File: src/rtl/note_scheduler_if.sv
`default_nettype none
// +----------------------------------------------------------------------------+
// | Module      : note_scheduler_if                                            |
// | Description : Game-side signal bundle between the note scheduler and its  |
// |               button, LFSR and score peers.                               |
// | Revision    : 1.0                                                          |
// +----------------------------------------------------------------------------+
interface note_scheduler_if;
  logic       start;
  logic [3:0] buttons;
  logic [1:0] lane_rand;
  logic       rand_adv;
  logic [1:0] lane;
  logic       note_valid;
  logic       score_inc;
  logic       score_dec;
  logic [6:0] notes_played;
  logic [3:0] streak;
  logic       done;

  modport master (
    output start, buttons, lane_rand,
    input  rand_adv, lane, note_valid, score_inc, score_dec, notes_played, streak, done
  );

  modport slave (
    input  start, buttons, lane_rand,
    output rand_adv, lane, note_valid, score_inc, score_dec, notes_played, streak, done
  );
endinterface
`default_nettype wire

File: src/rtl/note_scheduler.sv
`default_nettype none
// +----------------------------------------------------------------------------+
// | Module      : note_scheduler                                               |
// | Description : Rhythm-game note sequencer: opens a hit window per note,    |
// |               judges lane presses, paces rests. Optional streak/bonus     |
// |               logic is enabled by defining RHYTHM_STREAK_EN.              |
// | Revision    : 1.0                                                          |
// +----------------------------------------------------------------------------+
module note_scheduler #(
  parameter int WINDOW   = 50000000,
  parameter int GAP      = 25000000,
  parameter int SONG_LEN = 127
) (
  input  logic            clk,
  input  logic            rst,
  note_scheduler_if.slave bus
);
  localparam int               c_CNT_MAX  = (WINDOW > GAP) ? WINDOW : GAP;
  localparam int               c_CW       = $clog2(c_CNT_MAX);
  localparam logic [c_CW-1:0]  c_WIN_LOAD = c_CW'(WINDOW - 1);
  localparam logic [c_CW-1:0]  c_GAP_LOAD = c_CW'(GAP - 1);
  localparam logic [c_CW-1:0]  c_CNT_ONE  = c_CW'(1);
  localparam logic [6:0]       c_SONG_LEN = 7'(SONG_LEN);

  typedef enum logic [2:0] {
    ST_IDLE = 3'd0,
    ST_LOAD = 3'd1,
    ST_WIN  = 3'd2,
    ST_GAP  = 3'd3,
    ST_DONE = 3'd4
  } state_t;

  state_t          r_state;
  logic [3:0]      r_sync1;
  logic [3:0]      r_sync2;
  logic [3:0]      r_prev;
  logic [c_CW-1:0] r_cnt;
  logic [1:0]      r_lane;
  logic            r_rand_adv;
  logic            r_note_valid;
  logic            r_score_inc;
  logic            r_score_dec;
  logic [6:0]      r_notes;
  logic            r_done;

  logic [3:0]      w_edges;
  logic            w_hit;
  logic            w_judge;
  logic            w_judge_hit;
  logic            w_bonus;

  // Buttons are active-low; the third stage remembers the last synced value.
  always_ff @(posedge clk or negedge rst) begin
    if (!rst) begin
      r_sync1 <= 4'hF;
      r_sync2 <= 4'hF;
      r_prev  <= 4'hF;
    end else begin
      r_sync1 <= bus.buttons;
      r_sync2 <= r_sync1;
      r_prev  <= r_sync2;
    end
  end

  assign w_edges     = r_prev & ~r_sync2;
  assign w_hit       = (w_edges == (4'b0001 << r_lane));
  // A press wins over the timeout when both land in the same cycle.
  assign w_judge     = (r_state == ST_WIN) && ((w_edges != 4'h0) || (r_cnt == '0));
  assign w_judge_hit = (r_state == ST_WIN) && w_hit;

`ifdef RHYTHM_STREAK_EN
  logic [3:0] r_streak;
  logic       r_bonus;
  logic [3:0] w_streak_next;

  assign w_streak_next = (r_streak == 4'd15) ? r_streak : r_streak + 4'd1;

  always_ff @(posedge clk or negedge rst) begin
    if (!rst) begin
      r_streak <= 4'd0;
      r_bonus  <= 1'b0;
    end else begin
      r_bonus <= 1'b0;
      if (w_judge) begin
        if (w_judge_hit) begin
          r_streak <= w_streak_next;
          r_bonus  <= (r_streak != 4'd15) && (w_streak_next[1:0] == 2'b00);
        end else begin
          r_streak <= 4'd0;
        end
      end
    end
  end

  assign w_bonus    = r_bonus;
  assign bus.streak = r_streak;
`else
  assign w_bonus    = 1'b0;
  assign bus.streak = 4'd0;
`endif

  always_ff @(posedge clk or negedge rst) begin
    if (!rst) begin
      r_state      <= ST_IDLE;
      r_cnt        <= '0;
      r_lane       <= 2'd0;
      r_rand_adv   <= 1'b0;
      r_note_valid <= 1'b0;
      r_score_inc  <= 1'b0;
      r_score_dec  <= 1'b0;
      r_notes      <= 7'd0;
      r_done       <= 1'b0;
    end else begin
      r_rand_adv  <= 1'b0;
      r_score_inc <= w_bonus;
      r_score_dec <= 1'b0;
      case (r_state)
        ST_IDLE: begin
          if (bus.start) begin
            r_state    <= ST_LOAD;
            r_rand_adv <= 1'b1;
          end
        end
        ST_LOAD: begin
          r_lane       <= bus.lane_rand;
          r_cnt        <= c_WIN_LOAD;
          r_note_valid <= 1'b1;
          r_state      <= ST_WIN;
        end
        ST_WIN: begin
          if (w_judge) begin
            r_score_inc  <= w_hit;
            r_score_dec  <= ~w_hit;
            r_note_valid <= 1'b0;
            r_cnt        <= c_GAP_LOAD;
            if (r_notes != 7'h7F) begin
              r_notes <= r_notes + 7'd1;
            end
            r_state <= ST_GAP;
          end else begin
            r_cnt <= r_cnt - c_CNT_ONE;
          end
        end
        ST_GAP: begin
          if (r_cnt == '0) begin
            if (r_notes == c_SONG_LEN) begin
              r_state <= ST_DONE;
              r_done  <= 1'b1;
            end else begin
              r_state    <= ST_LOAD;
              r_rand_adv <= 1'b1;
            end
          end else begin
            r_cnt <= r_cnt - c_CNT_ONE;
          end
        end
        ST_DONE: begin
          r_state <= ST_DONE;
        end
        default: begin
          r_state <= ST_IDLE;
        end
      endcase
    end
  end

  assign bus.rand_adv     = r_rand_adv;
  assign bus.lane         = r_lane;
  assign bus.note_valid   = r_note_valid;
  assign bus.score_inc    = r_score_inc;
  assign bus.score_dec    = r_score_dec;
  assign bus.notes_played = r_notes;
  assign bus.done         = r_done;
endmodule
`default_nettype wire
File: src/flat_wrapper.sv
// flat-port wrapper written by rule: the top's interface ports become plain ports
module note_scheduler_flat 
#(
  parameter int WINDOW   = 50000000,
  parameter int GAP      = 25000000,
  parameter int SONG_LEN = 127
)
  (clk, rst, bus_start, bus_buttons, bus_lane_rand, bus_rand_adv, bus_lane, bus_note_valid, bus_score_inc, bus_score_dec, bus_notes_played, bus_streak, bus_done);
  note_scheduler_if bus_i ();
  input  logic clk;
  input  logic rst;
  input wire logic [$bits(bus_i.start)-1:0] bus_start;
  input wire logic [$bits(bus_i.buttons)-1:0] bus_buttons;
  input wire logic [$bits(bus_i.lane_rand)-1:0] bus_lane_rand;
  output wire logic [$bits(bus_i.rand_adv)-1:0] bus_rand_adv;
  output wire logic [$bits(bus_i.lane)-1:0] bus_lane;
  output wire logic [$bits(bus_i.note_valid)-1:0] bus_note_valid;
  output wire logic [$bits(bus_i.score_inc)-1:0] bus_score_inc;
  output wire logic [$bits(bus_i.score_dec)-1:0] bus_score_dec;
  output wire logic [$bits(bus_i.notes_played)-1:0] bus_notes_played;
  output wire logic [$bits(bus_i.streak)-1:0] bus_streak;
  output wire logic [$bits(bus_i.done)-1:0] bus_done;
  assign bus_i.start = bus_start;
  assign bus_i.buttons = bus_buttons;
  assign bus_i.lane_rand = bus_lane_rand;
  assign bus_rand_adv = bus_i.rand_adv;
  assign bus_lane = bus_i.lane;
  assign bus_note_valid = bus_i.note_valid;
  assign bus_score_inc = bus_i.score_inc;
  assign bus_score_dec = bus_i.score_dec;
  assign bus_notes_played = bus_i.notes_played;
  assign bus_streak = bus_i.streak;
  assign bus_done = bus_i.done;
  note_scheduler #(.WINDOW(WINDOW), .GAP(GAP), .SONG_LEN(SONG_LEN)) u_core (.clk(clk), .rst(rst), .bus(bus_i));
endmodule
File: config.mk
export PLATFORM = ihp-sg13g2
export DESIGN_NAME = note_scheduler_flat
export DESIGN_NICKNAME = d
export VERILOG_FILES = /design/src/rtl/note_scheduler_if.sv /design/src/rtl/note_scheduler.sv /design/src/flat_wrapper.sv
export SDC_FILE = /design/constraint.sdc
export NUM_CORES = 1
export LEC_CHECK = 0
export BUFFER_PORTS_ARGS = -buffer_cell sg13g2_buf_2
export CELL_PAD_IN_SITES_DETAIL_PLACEMENT = 0
export CELL_PAD_IN_SITES_GLOBAL_PLACEMENT = 1
export CORE_ASPECT_RATIO = 0.8
export CORE_UTILIZATION = 43
export DETAILED_ROUTE_END_ITERATION = 10
export PLACE_DENSITY_LB_ADDON = 0.3
export SYNTH_ARGS = -nofsm -noshare
export SYNTH_HDL_FRONTEND = slang
export SYNTH_SLANG_ARGS = --single-unit
File: constraint.sdc
create_clock -name clk -period 1.3 [get_ports clk]
set_input_delay 0.13 -clock clk [delete_from_list [all_inputs] [get_ports clk]]
set_output_delay 0.13 -clock clk [all_outputs]
set_load 0.005 [all_outputs]
==> results.sh, run 1 <==
export IMPL_seq_power_share_pct=67.9
export IMPL_place_hpwl_um=6450
export IMPL_synth_commonest_cells="55 x dfrbpq_1, 22 x o21ai_1, 19 x nand2_1"
export IMPL_status="finished with violations"
export IMPL_drv_fanout=0
export IMPL_pwr_density_cell_nw_per_um2=641
export IMPL_synthFlopType="dfrbpq_1"
export IMPL_synth_most_common_cell="dfrbpq_1"
export IMPL_multi_input_area_um2=2010
export IMPL_skew_ns=0.00965
export IMPL_power_leakage_uw=0.321
export IMPL_drv_slew=0
export IMPL_core_area_um2=10700
export IMPL_avgRoutedWirePerCell_um=22.4
export IMPL_cts_buffers=9
export IMPL_area_growth_pct=26.3
export IMPL_drc=0
export IMPL_yosysUniqueCellTypes=34
export IMPL_regArea_um2=2700
export IMPL_tritoncts="done"
export IMPL_p_switching_uw=754
export IMPL_whs_ns=0.0873
export IMPL_clkTransAtPathRegs_ns=0.05
export IMPL_root_buffer="buf_4"
export IMPL_cp_start_kind="flip-flop"
export IMPL_io_pins=27
export IMPL_layout_nets=401
export IMPL_drtPass1Iterations=4
export IMPL_ys_ff_latch=55
export IMPL_p_int_uw=3120
export IMPL_drtIter0Drc=69
export IMPL_antenna_found_initial=0
export IMPL_final_hold_violation_count=0
export IMPL_swShare_pct=19.5
export IMPL_die_area_um2=19800
export IMPL_r2r_cells=8
export IMPL_start_util_pct=44.9
export IMPL_fin_crit_sh_pct=105
export IMPL_grt_overflow=0
export IMPL_reg2reg_to="u_core.r_cnt[24]$_DFFE_PN0P_"
export IMPL_rows=24
export IMPL_finalSetupViolations=23
export IMPL_syn_area_um2=4790
export IMPL_crit_required_ns=1.41
export IMPL_fmax_mhz=729
export IMPL_final_cells=391
export IMPL_r2r_slack_ns=-0.07
export IMPL_netlist_instances=262
export IMPL_port_buffers=22
export IMPL_grt_max_degree=9
export IMPL_finalWirelength_um=8770
export IMPL_diodes=0
export IMPL_nWellTaps=0
export IMPL_cp_max_fo=6
export IMPL_slew_headroom_pct=91.0
export IMPL_htreeDepth=3
export IMPL_grt_pass1_vias=2370
export IMPL_vias=2257
export IMPL_yosysWarnings=1
export IMPL_worst_slack_ns=-0.0714
export IMPL_p_clk_share_pct=16.2
export IMPL_rsz0062_at_grt="true"
export IMPL_synth_top_area_share_pct=56.2
export IMPL_routabilityCongestion=0.478
export IMPL_tns_ns=-0.609
export IMPL_fillers=585
export IMPL_p_total_uw=3880
export IMPL_cts_buffer_depth=2
export IMPL_end_kind="flip-flop"
export IMPL_cp_startpoint="u_core.r_cnt[2]$_DFFE_PN0P_"
export IMPL_die_w_um=153
export IMPL_min_period_ns=1.37
export IMPL_combPwrFrac_pct=15.9
export IMPL_die_h_um=129
export IMPL_yosys_top_cells_area="dfrbpq_1 56%, o21ai_1 4.2%, nand3_1 3.0%"
export IMPL_worst_slew_pin_transition_ns=0.226
export IMPL_cp_data_arrival_time_ns=1.48
export IMPL_cap_violations=0
export IMPL_ant_nets=0
export IMPL_avgSynthCellArea_um2=18.3
export IMPL_dpl_cell_count=360
export IMPL_ir_worst_vdd_mv=5.98
export IMPL_reg2reg_from="u_core.r_cnt[2]$_DFFE_PN0P_"
export IMPL_layout_drive_gt1_share_pct=21.7
export IMPL_crit_type="reg2reg"
export IMPL_yosysTopAreaCell="dfrbpq_1"
export IMPL_hp_class="in2reg"
export IMPL_endpoint="u_core.r_cnt[24]$_DFFE_PN0P_"
export IMPL_clk_insertion_delay_late_ns=0.24
export IMPL_clock_sinks=55
export IMPL_track_usage_pct=6.27
export IMPL_violations="setup timing"
export IMPL_ys_seq_area_share_pct=56.2
export IMPL_grt_first_pass_wirelength_um=14100
export IMPL_vias_per_cell=5.77
[layout make-up]
cell class                      instances  area share, %
Inverter                               14           1.35
Multi-Input combinational cell        181           33.3
Timing Repair Buffer                  127           18.1
Sequential cell                        55           44.6
Clock buffer                            9           2.16
Tie cell                                4          0.480
Clock inverter                          1         0.0900
[per-stage QoR]
stage          setup slack, ns  util [%]  area [um2]
6_report               -0.0714      56.7        6050
5_1_grt                 -0.147      56.7        6050
4_1_cts                -0.0649      55.6        5930
3_5_place_dp           -0.0862      52.2        5570
3_3_place_gp           -0.0655      52.2        5570
2_1_floorplan          0.00238         -        4820
[flip-flops by register name (all words and copies together), names as in the netlist]
register / cells
u_core.bus.rand_adv: 1
u_core.bus.score_inc: 1
u_core.bus.done: 1
u_core.r_state: 3
u_core.bus.score_dec: 1
u_core.bus.note_valid: 1
u_core.bus.notes_played: 7
u_core.r_cnt: 26
u_core.r_sync1: 4
u_core.r_prev: 4
u_core.bus.lane: 2
u_core.r_sync2: 4
[placed cells by master, fill, tap and decap left out, drive strengths merged]
| master | synthesis | layout |
|---|---|---|
| nand3b | 4 | 4 |
| nor4 | 13 | 13 |
| mux2 | 4 | 4 |
| o21ai | 22 | 22 |
| a21oi | 10 | 10 |
| and3 | 3 | 3 |
| xnor2 | 9 | 9 |
| nor2b | 7 | 7 |
| tielo | 1 | 4 |
| a22oi | 3 | 3 |
| nand3 | 16 | 16 |
| nand4 | 7 | 7 |
| xor2 | 5 | 5 |
| buf | 11 | 132 |
| dlygate4sd3 | 0 | 4 |
| nor2 | 12 | 12 |
| nor3 | 6 | 6 |
| and2 | 7 | 7 |
| dfrbpq | 55 | 55 |
| and4 | 2 | 2 |
| or4 | 4 | 4 |
| or3 | 4 | 4 |
| nand2b | 10 | 10 |
| a21o | 6 | 6 |
| or2 | 8 | 8 |
| nand2 | 19 | 19 |
| inv | 14 | 15 |
[power groups by stage]
stage | logic, uW | clock network [uW] | registers [uW]
after global placement | 542 | 0 | 2650
after CTS | 582 | 655 | 2620
final | 617 | 628 | 2630
after floorplan | 276 | 0 | 2680
after detailed placement | 544 | 0 | 2660
after global routing | 692 | 705 | 2650
[worst max-delay path, stage by stage (launching register included)]
cell	delay [ns]
dfrbpq_2	0.20
buf_2	0.08
nor4_2	0.18
and3_2	0.23
nand4_1	0.15
buf_2	0.13
or2_1	0.11
o21ai_1	0.10
a22oi_1	0.09
[per-layer routing]
layer   vias to the layer above  wire [um]  global-route usage, %
Metal5                        -          0                      0
Metal4                        0        155                 0.0488
Metal3                       35       4060                   10.5
Metal2                     1010       4550                   15.2
Metal1                     1212          -                      -
[how the worst min path moves through the flow]
stage | startpoint | to | slack, ns | depth (start not counted)
2_1_floorplan | bus_buttons[0] | u_core.r_sync1[0]$_DFF_PN1_ | 0.18 | 1
3_3_place_gp | u_core.r_sync1[0]$_DFF_PN1_ | u_core.r_sync2[0]$_DFF_PN1_ | 0.18 | 0
3_5_place_dp | u_core.r_sync1[3]$_DFF_PN1_ | u_core.r_sync2[3]$_DFF_PN1_ | 0.18 | 0
4_1_cts | bus_lane_rand[0] | u_core.bus.lane[0]$_DFFE_PN0P_ | 0.07 | 2
5_1_grt | bus_lane_rand[1] | u_core.bus.lane[1]$_DFFE_PN0P_ | 0.06 | 2
6_report | bus_lane_rand[0] | u_core.bus.lane[0]$_DFFE_PN0P_ | 0.09 | 2
[kinds of logic after synthesis]
family	Yosys count	synth area share, %
xor+xnor	14	4.24
mux	4	1.51
other cells	1	0.151
flops	55	56.2
simple gates	122	25.6
buf+inv	25	3.79
compound gates	41	8.44
[repair_timing]
item,in CTS,in global routing
pin swaps,25,23
gates resized for setup,16,19
hold buffers,4,0
setup buffers,12,14
endpoints found under the setup margin,29,38
hold endpoints to repair,4,0
Note: power is estimated with default switching activity, not from simulation.
==> inputs of run 2 (changes only) <==
--- a/config.mk
+++ b/config.mk
@@ -12,6 +12,8 @@
 export CORE_UTILIZATION = 43
 export DETAILED_ROUTE_END_ITERATION = 10
 export PLACE_DENSITY_LB_ADDON = 0.3
+export SETUP_SLACK_MARGIN = 0.5
 export SYNTH_ARGS = -nofsm -noshare
 export SYNTH_HDL_FRONTEND = slang
 export SYNTH_SLANG_ARGS = --single-unit
+export TNS_END_PERCENT = 1
==> run 2 against run 1 <==
Net effect: the flow still finishes with violations (setup timing); power up 0.32%; sequential cell count unchanged; critical path depth unchanged; sequential power about the same; final cell count down 4.9%; global-route usage about the same; setup slack better by 0.0021 ns; clock skew up 0.0020 ns; highest routed layer unchanged.
==> results.sh, run 2 (synthesized netlist as in run 1, its figures left out) <==
export IMPL_skew_ns=0.0116
export IMPL_layout_nets=376
export IMPL_cap_violations=0
export IMPL_avgRoutedWirePerCell_um=23.1
export IMPL_ir_worst_vdd_mv=14.6
export IMPL_vias=2208
export IMPL_hp_class="in2reg"
export IMPL_rows=24
export IMPL_routabilityCongestion=0.468
export IMPL_fmax_mhz=730
export IMPL_clock_sinks=55
export IMPL_status="finished with violations"
export IMPL_placed_area_um2=5500
export IMPL_mostFrequentLayoutCell="buf_1"
export IMPL_largest_reg_flops=26
export IMPL_cp_startpoint="u_core.r_cnt[6]$_DFFE_PN0P_"
export IMPL_reg2reg_from="u_core.r_cnt[6]$_DFFE_PN0P_"
export IMPL_drtPass1Iterations=4
export IMPL_die_h_um=129
export IMPL_die_w_um=153
export IMPL_cp_max_fo=4
export IMPL_top_register="u_core.r_cnt"
export IMPL_start_util_pct=44.9
export IMPL_track_usage_pct=6.29
export IMPL_worst_slew_pin_transition_ns=0.255
export IMPL_vias_per_cell=5.94
export IMPL_regArea_um2=2710
export IMPL_r2r_slack_ns=-0.07
export IMPL_fin_crit_sh_pct=105
export IMPL_layout_drive_gt1_share_pct=19.1
export IMPL_core_area_um2=10700
export IMPL_layout_common_cells="65 x buf_1, 47 x dfrbpq_1, 37 x buf_2, 22 x o21ai_1, 19 x nand2_1"
export IMPL_antenna_found_initial=0
export IMPL_cp_start_kind="flip-flop"
export IMPL_tns_ns=-0.460
export IMPL_io_pins=27
export IMPL_root_buffer="buf_4"
export IMPL_slew_headroom_pct=89.8
export IMPL_cts_buffers=9
export IMPL_clkTransAtPathRegs_ns=0.05
export IMPL_pwr_density_cell_nw_per_um2=668
export IMPL_hp_start="bus_lane_rand[0]"
export IMPL_cts_buffer_depth=2
export IMPL_violations="setup timing"
export IMPL_drv_fanout=0
export IMPL_ant_nets=0
export IMPL_clk_insertion_delay_late_ns=0.23
export IMPL_crit_required_ns=1.42
export IMPL_min_period_ns=1.37
export IMPL_grt_max_degree=9
export IMPL_grt_first_pass_wirelength_um=14300
export IMPL_nWellTaps=0
export IMPL_area_growth_pct=21.4
export IMPL_place_hpwl_um=6660
export IMPL_final_hold_violation_count=0
export IMPL_finalWirelength_um=8590
export IMPL_power_leakage_uw=0.331
export IMPL_fin_area_um2=5820
export IMPL_diodes=0
export IMPL_rsz0062_at_grt="true"
export IMPL_end_kind="flip-flop"
export IMPL_drv_slew=0
export IMPL_cp_data_arrival_time_ns=1.49
export IMPL_multi_input_area_um2=1940
export IMPL_worst_slack_ns=-0.0693
export IMPL_grt_overflow=0
export IMPL_fillers=601
export IMPL_finalSetupViolations=18
export IMPL_drtIter0Drc=89
export IMPL_htreeDepth=3
export IMPL_crit_type="reg2reg"
export IMPL_drc=0
export IMPL_port_buffers=22
export IMPL_die_area_um2=19800
export IMPL_grt_pass1_vias=2396
export IMPL_tritoncts="done"
run 2: cell types whose count changed in the layout (fill, tap and decap cells not counted), moves of 4 or more:
cell      previous run  this run
nor4_2              11         7
nor4_1               2         6
dfrbpq_1            52        47
buf_2               43        37
dfrbpq_2             3         8
buf_1               76        65
run 2: critical path, cell delays in order (launching register included):
cell and delay [ns]:
dfrbpq_2 0.20, nor4_2 0.19, buf_1 0.12, nand3_1 0.11, nor4_2 0.20, buf_2 0.15
or4_2 0.12, xor2_1 0.11, nand2_1 0.06
run 2: worst paths after layout:
kind	to	cells past startpoint
min in group asynchronous	u_core.r_cnt[21]$_DFFE_PN0P_	1
max	u_core.r_cnt[2]$_DFFE_PN0P_	8
max in group asynchronous	u_core.r_sync1[3]$_DFF_PN1_	3
min reg2reg	u_core.r_sync2[2]$_DFF_PN1_	0
max reg2reg	u_core.r_cnt[2]$_DFFE_PN0P_	8
min	u_core.bus.lane[0]$_DFFE_PN0P_	2
run 2: repair_timing:
action,CTS,global route
setup endpoints to repair,43,44
hold buffers,4,0
pin swaps,19,9
resized for setup,11,3
hold endpoints to repair,4,0
setup buffers,5,0
run 2: power breakdown:
group          internal (uW)  switching [uW]  total (uW)
clock                    310             368         678
combinational            287             262         549
sequential              2540             118        2660
total                   3140             749        3890
run 2: stage by stage:
stage          hold WS (ns)  cells  setup slack [ns]  power, uW  util [%]
2_1_floorplan         0.181    265            0.0156       2960         -
6_report             0.0862    372           -0.0693       3890      54.5
5_1_grt              0.0607    372            -0.169       4050      54.5
4_1_cts              0.0731    372           -0.0511       3900      54.5
3_3_place_gp          0.184    347           -0.0324       3170      51.6
3_5_place_dp          0.184    347            -0.107       3190      51.6
run 2: area by class of cell:
cell class / count / share of cell area [%]
flip-flops and latches: 55 / 46.6
repair buffers: 102 / 15.1
inverters: 14 / 1.40
clock buffers: 15 / 2.99
tie cells: 4 / 0.499
multi-input cells: 181 / 33.4
clock inverters: 1 / 0.0935
run 2: layer usage:
layer	vias to the layer above	part of all wire (%)	GRT usage, %	routed length (um)
Metal5	-	0	0	0
Metal2	997	49	14.9	4240
Metal1	1166	-	-	-
Metal4	0	2.9	0.317	253
Metal3	45	48	10.6	4090
==> inputs of run 3 (changes only) <==
--- a/config.mk
+++ b/config.mk
@@ -12,6 +12,7 @@
 export CORE_UTILIZATION = 43
 export DETAILED_ROUTE_END_ITERATION = 10
 export PLACE_DENSITY_LB_ADDON = 0.3
+export REMOVE_ABC_BUFFERS = 1
 export SETUP_SLACK_MARGIN = 0.5
 export SYNTH_ARGS = -nofsm -noshare
 export SYNTH_HDL_FRONTEND = slang
==> run 3 against run 2 <==
Net effect: the flow still finishes with violations (setup timing); critical path depth did not move; die area did not move; combinational power rose by 10%; first-iteration DRC count rose by 2.2%; final cell count rose by 4.0%; largest cell class unchanged; largest power group unchanged.
==> results.sh, run 3 (synthesized netlist as in run 1, its figures left out) <==
export IMPL_status="finished with violations"
export IMPL_violations="setup timing"
export IMPL_crit_type="reg2reg"
export IMPL_antenna_found_initial=0
export IMPL_layout_nets=397
export IMPL_cp_max_fo=5
export IMPL_dpl_cell_count=368
export IMPL_rsz0062_at_grt="true"
export IMPL_mostFrequentLayoutCell="buf_1"
export IMPL_rows=24
export IMPL_cap_violations=0
export IMPL_hp_class="in2reg"
export IMPL_core_area_um2=10700
export IMPL_fmax_mhz=712
export IMPL_cp_startpoint="u_core.r_cnt[1]$_DFFE_PN0P_"
export IMPL_layout_drive_gt1_share_pct=18.1
export IMPL_drtPass1Iterations=4
export IMPL_slew_headroom_pct=91.6
export IMPL_finalSetupViolations=29
export IMPL_clkTransAtPathRegs_ns=0.05
export IMPL_layout_common_cells="79 x buf_1, 53 x dfrbpq_1, 37 x buf_2, 22 x o21ai_1, 19 x nand2_1"
export IMPL_cts_buffers=9
export IMPL_io_pins=27
export IMPL_start_util_pct=44.9
export IMPL_vias=2224
export IMPL_port_buffers=22
export IMPL_top_register="u_core.r_cnt"
export IMPL_diodes=0
export IMPL_ir_worst_vdd_mv=6.03
export IMPL_final_cells=387
export IMPL_die_area_um2=19800
export IMPL_routabilityCongestion=0.467
export IMPL_tns_ns=-1.44
export IMPL_crit_required_ns=1.42
export IMPL_grt_first_pass_wirelength_um=14000
export IMPL_min_period_ns=1.41
export IMPL_place_hpwl_um=6610
export IMPL_area_growth_pct=23.9
export IMPL_drv_fanout=0
export IMPL_tritoncts="done"
export IMPL_die_w_um=153
export IMPL_drtIter0Drc=91
export IMPL_htreeDepth=3
export IMPL_grt_overflow=0
export IMPL_finalWirelength_um=8630
export IMPL_die_h_um=129
export IMPL_power_leakage_uw=0.325
export IMPL_root_buffer="buf_4"
export IMPL_final_hold_violation_count=0
export IMPL_pre_cts_slack_ns=-0.152
export IMPL_skew_ns=0.00656
export IMPL_nWellTaps=0
export IMPL_drc=0
export IMPL_grt_max_degree=9
export IMPL_clk_insertion_delay_late_ns=0.24
export IMPL_largest_reg_flops=26
export IMPL_r2r_slack_ns=-0.11
export IMPL_cp_data_arrival_time_ns=1.53
export IMPL_worst_slack_ns=-0.105
export IMPL_avgRoutedWirePerCell_um=22.3
export IMPL_track_usage_pct=6.31
export IMPL_pwr_density_cell_nw_per_um2=646
export IMPL_cts_buffer_depth=2
export IMPL_clock_sinks=55
export IMPL_fin_crit_sh_pct=108
export IMPL_ant_nets=0
export IMPL_hp_start="bus_lane_rand[1]"
export IMPL_drv_slew=0
export IMPL_vias_per_cell=5.75
export IMPL_cp_start_kind="flip-flop"
export IMPL_end_kind="flip-flop"
export IMPL_post_route_util_pct=55.6
export IMPL_worst_slew_pin_transition_ns=0.211
export IMPL_grt_pass1_vias=2381
export IMPL_reg2reg_from="u_core.r_cnt[1]$_DFFE_PN0P_"
run 3: cell type report:
class | instances | area, um2
fillers | 595 | 4730
flip-flops and latches | 55 | 2700
multi-input cells | 181 | 1970
repair buffers | 123 | 1020
clock buffers | 9 | 131
inverters | 14 | 81.6
tie cells | 4 | 29.0
clock inverters | 1 | 5.44
run 3: routing by layer:
layer / routed length (um) / up-vias / GRT usage [%]
Metal5: 0 / - / 0
Metal4: 58 / 0 / 0
Metal3: 4350 / 15 / 11.4
Metal2: 4230 / 1004 / 14.2
Metal1: - / 1205 / -
run 3: stage by stage:
stage	cell area (um2)	power, uW	hold WS, ns
after floorplan	4710	2950	0.181
after global routing	5930	3990	0.0635
after detailed placement	5610	3220	0.184
after CTS	5890	3850	0.0731
final	5930	3840	0.0864
after global placement	5610	3210	0.185
run 3: path summary, 6_finish.rpt:
check	end	cells after the start
max	u_core.r_cnt[17]$_DFFE_PN0P_	8
min reg2reg	u_core.r_sync2[1]$_DFF_PN1_	0
min in group asynchronous	u_core.r_cnt[4]$_DFFE_PN0P_	1
min	u_core.bus.lane[1]$_DFFE_PN0P_	2
max reg2reg	u_core.r_cnt[17]$_DFFE_PN0P_	8
max in group asynchronous	u_core.r_prev[2]$_DFF_PN1_	3
run 3: timing repair:
action                                  CTS  global route
endpoints found under the setup margin   43            44
setup buffers                             3             2
hold buffers                              4             0
hold endpoints to repair                  4             0
pin swaps                                14            11
gates resized for setup                  11             8
run 3: power by group:
part	switching [uW]	internal (uW)
Sequential	90.5	2530
Combinational	289	315
Clock	349	258
run 3: critical path, cell delays in order, from the launching register on:
cell,delay (ns)
dfrbpq_1,0.19
buf_1,0.08
nor4_2,0.22
and3_2,0.23
buf_2,0.10
nand3_1,0.14
or2_1,0.15
o21ai_1,0.10
a21o_1,0.09
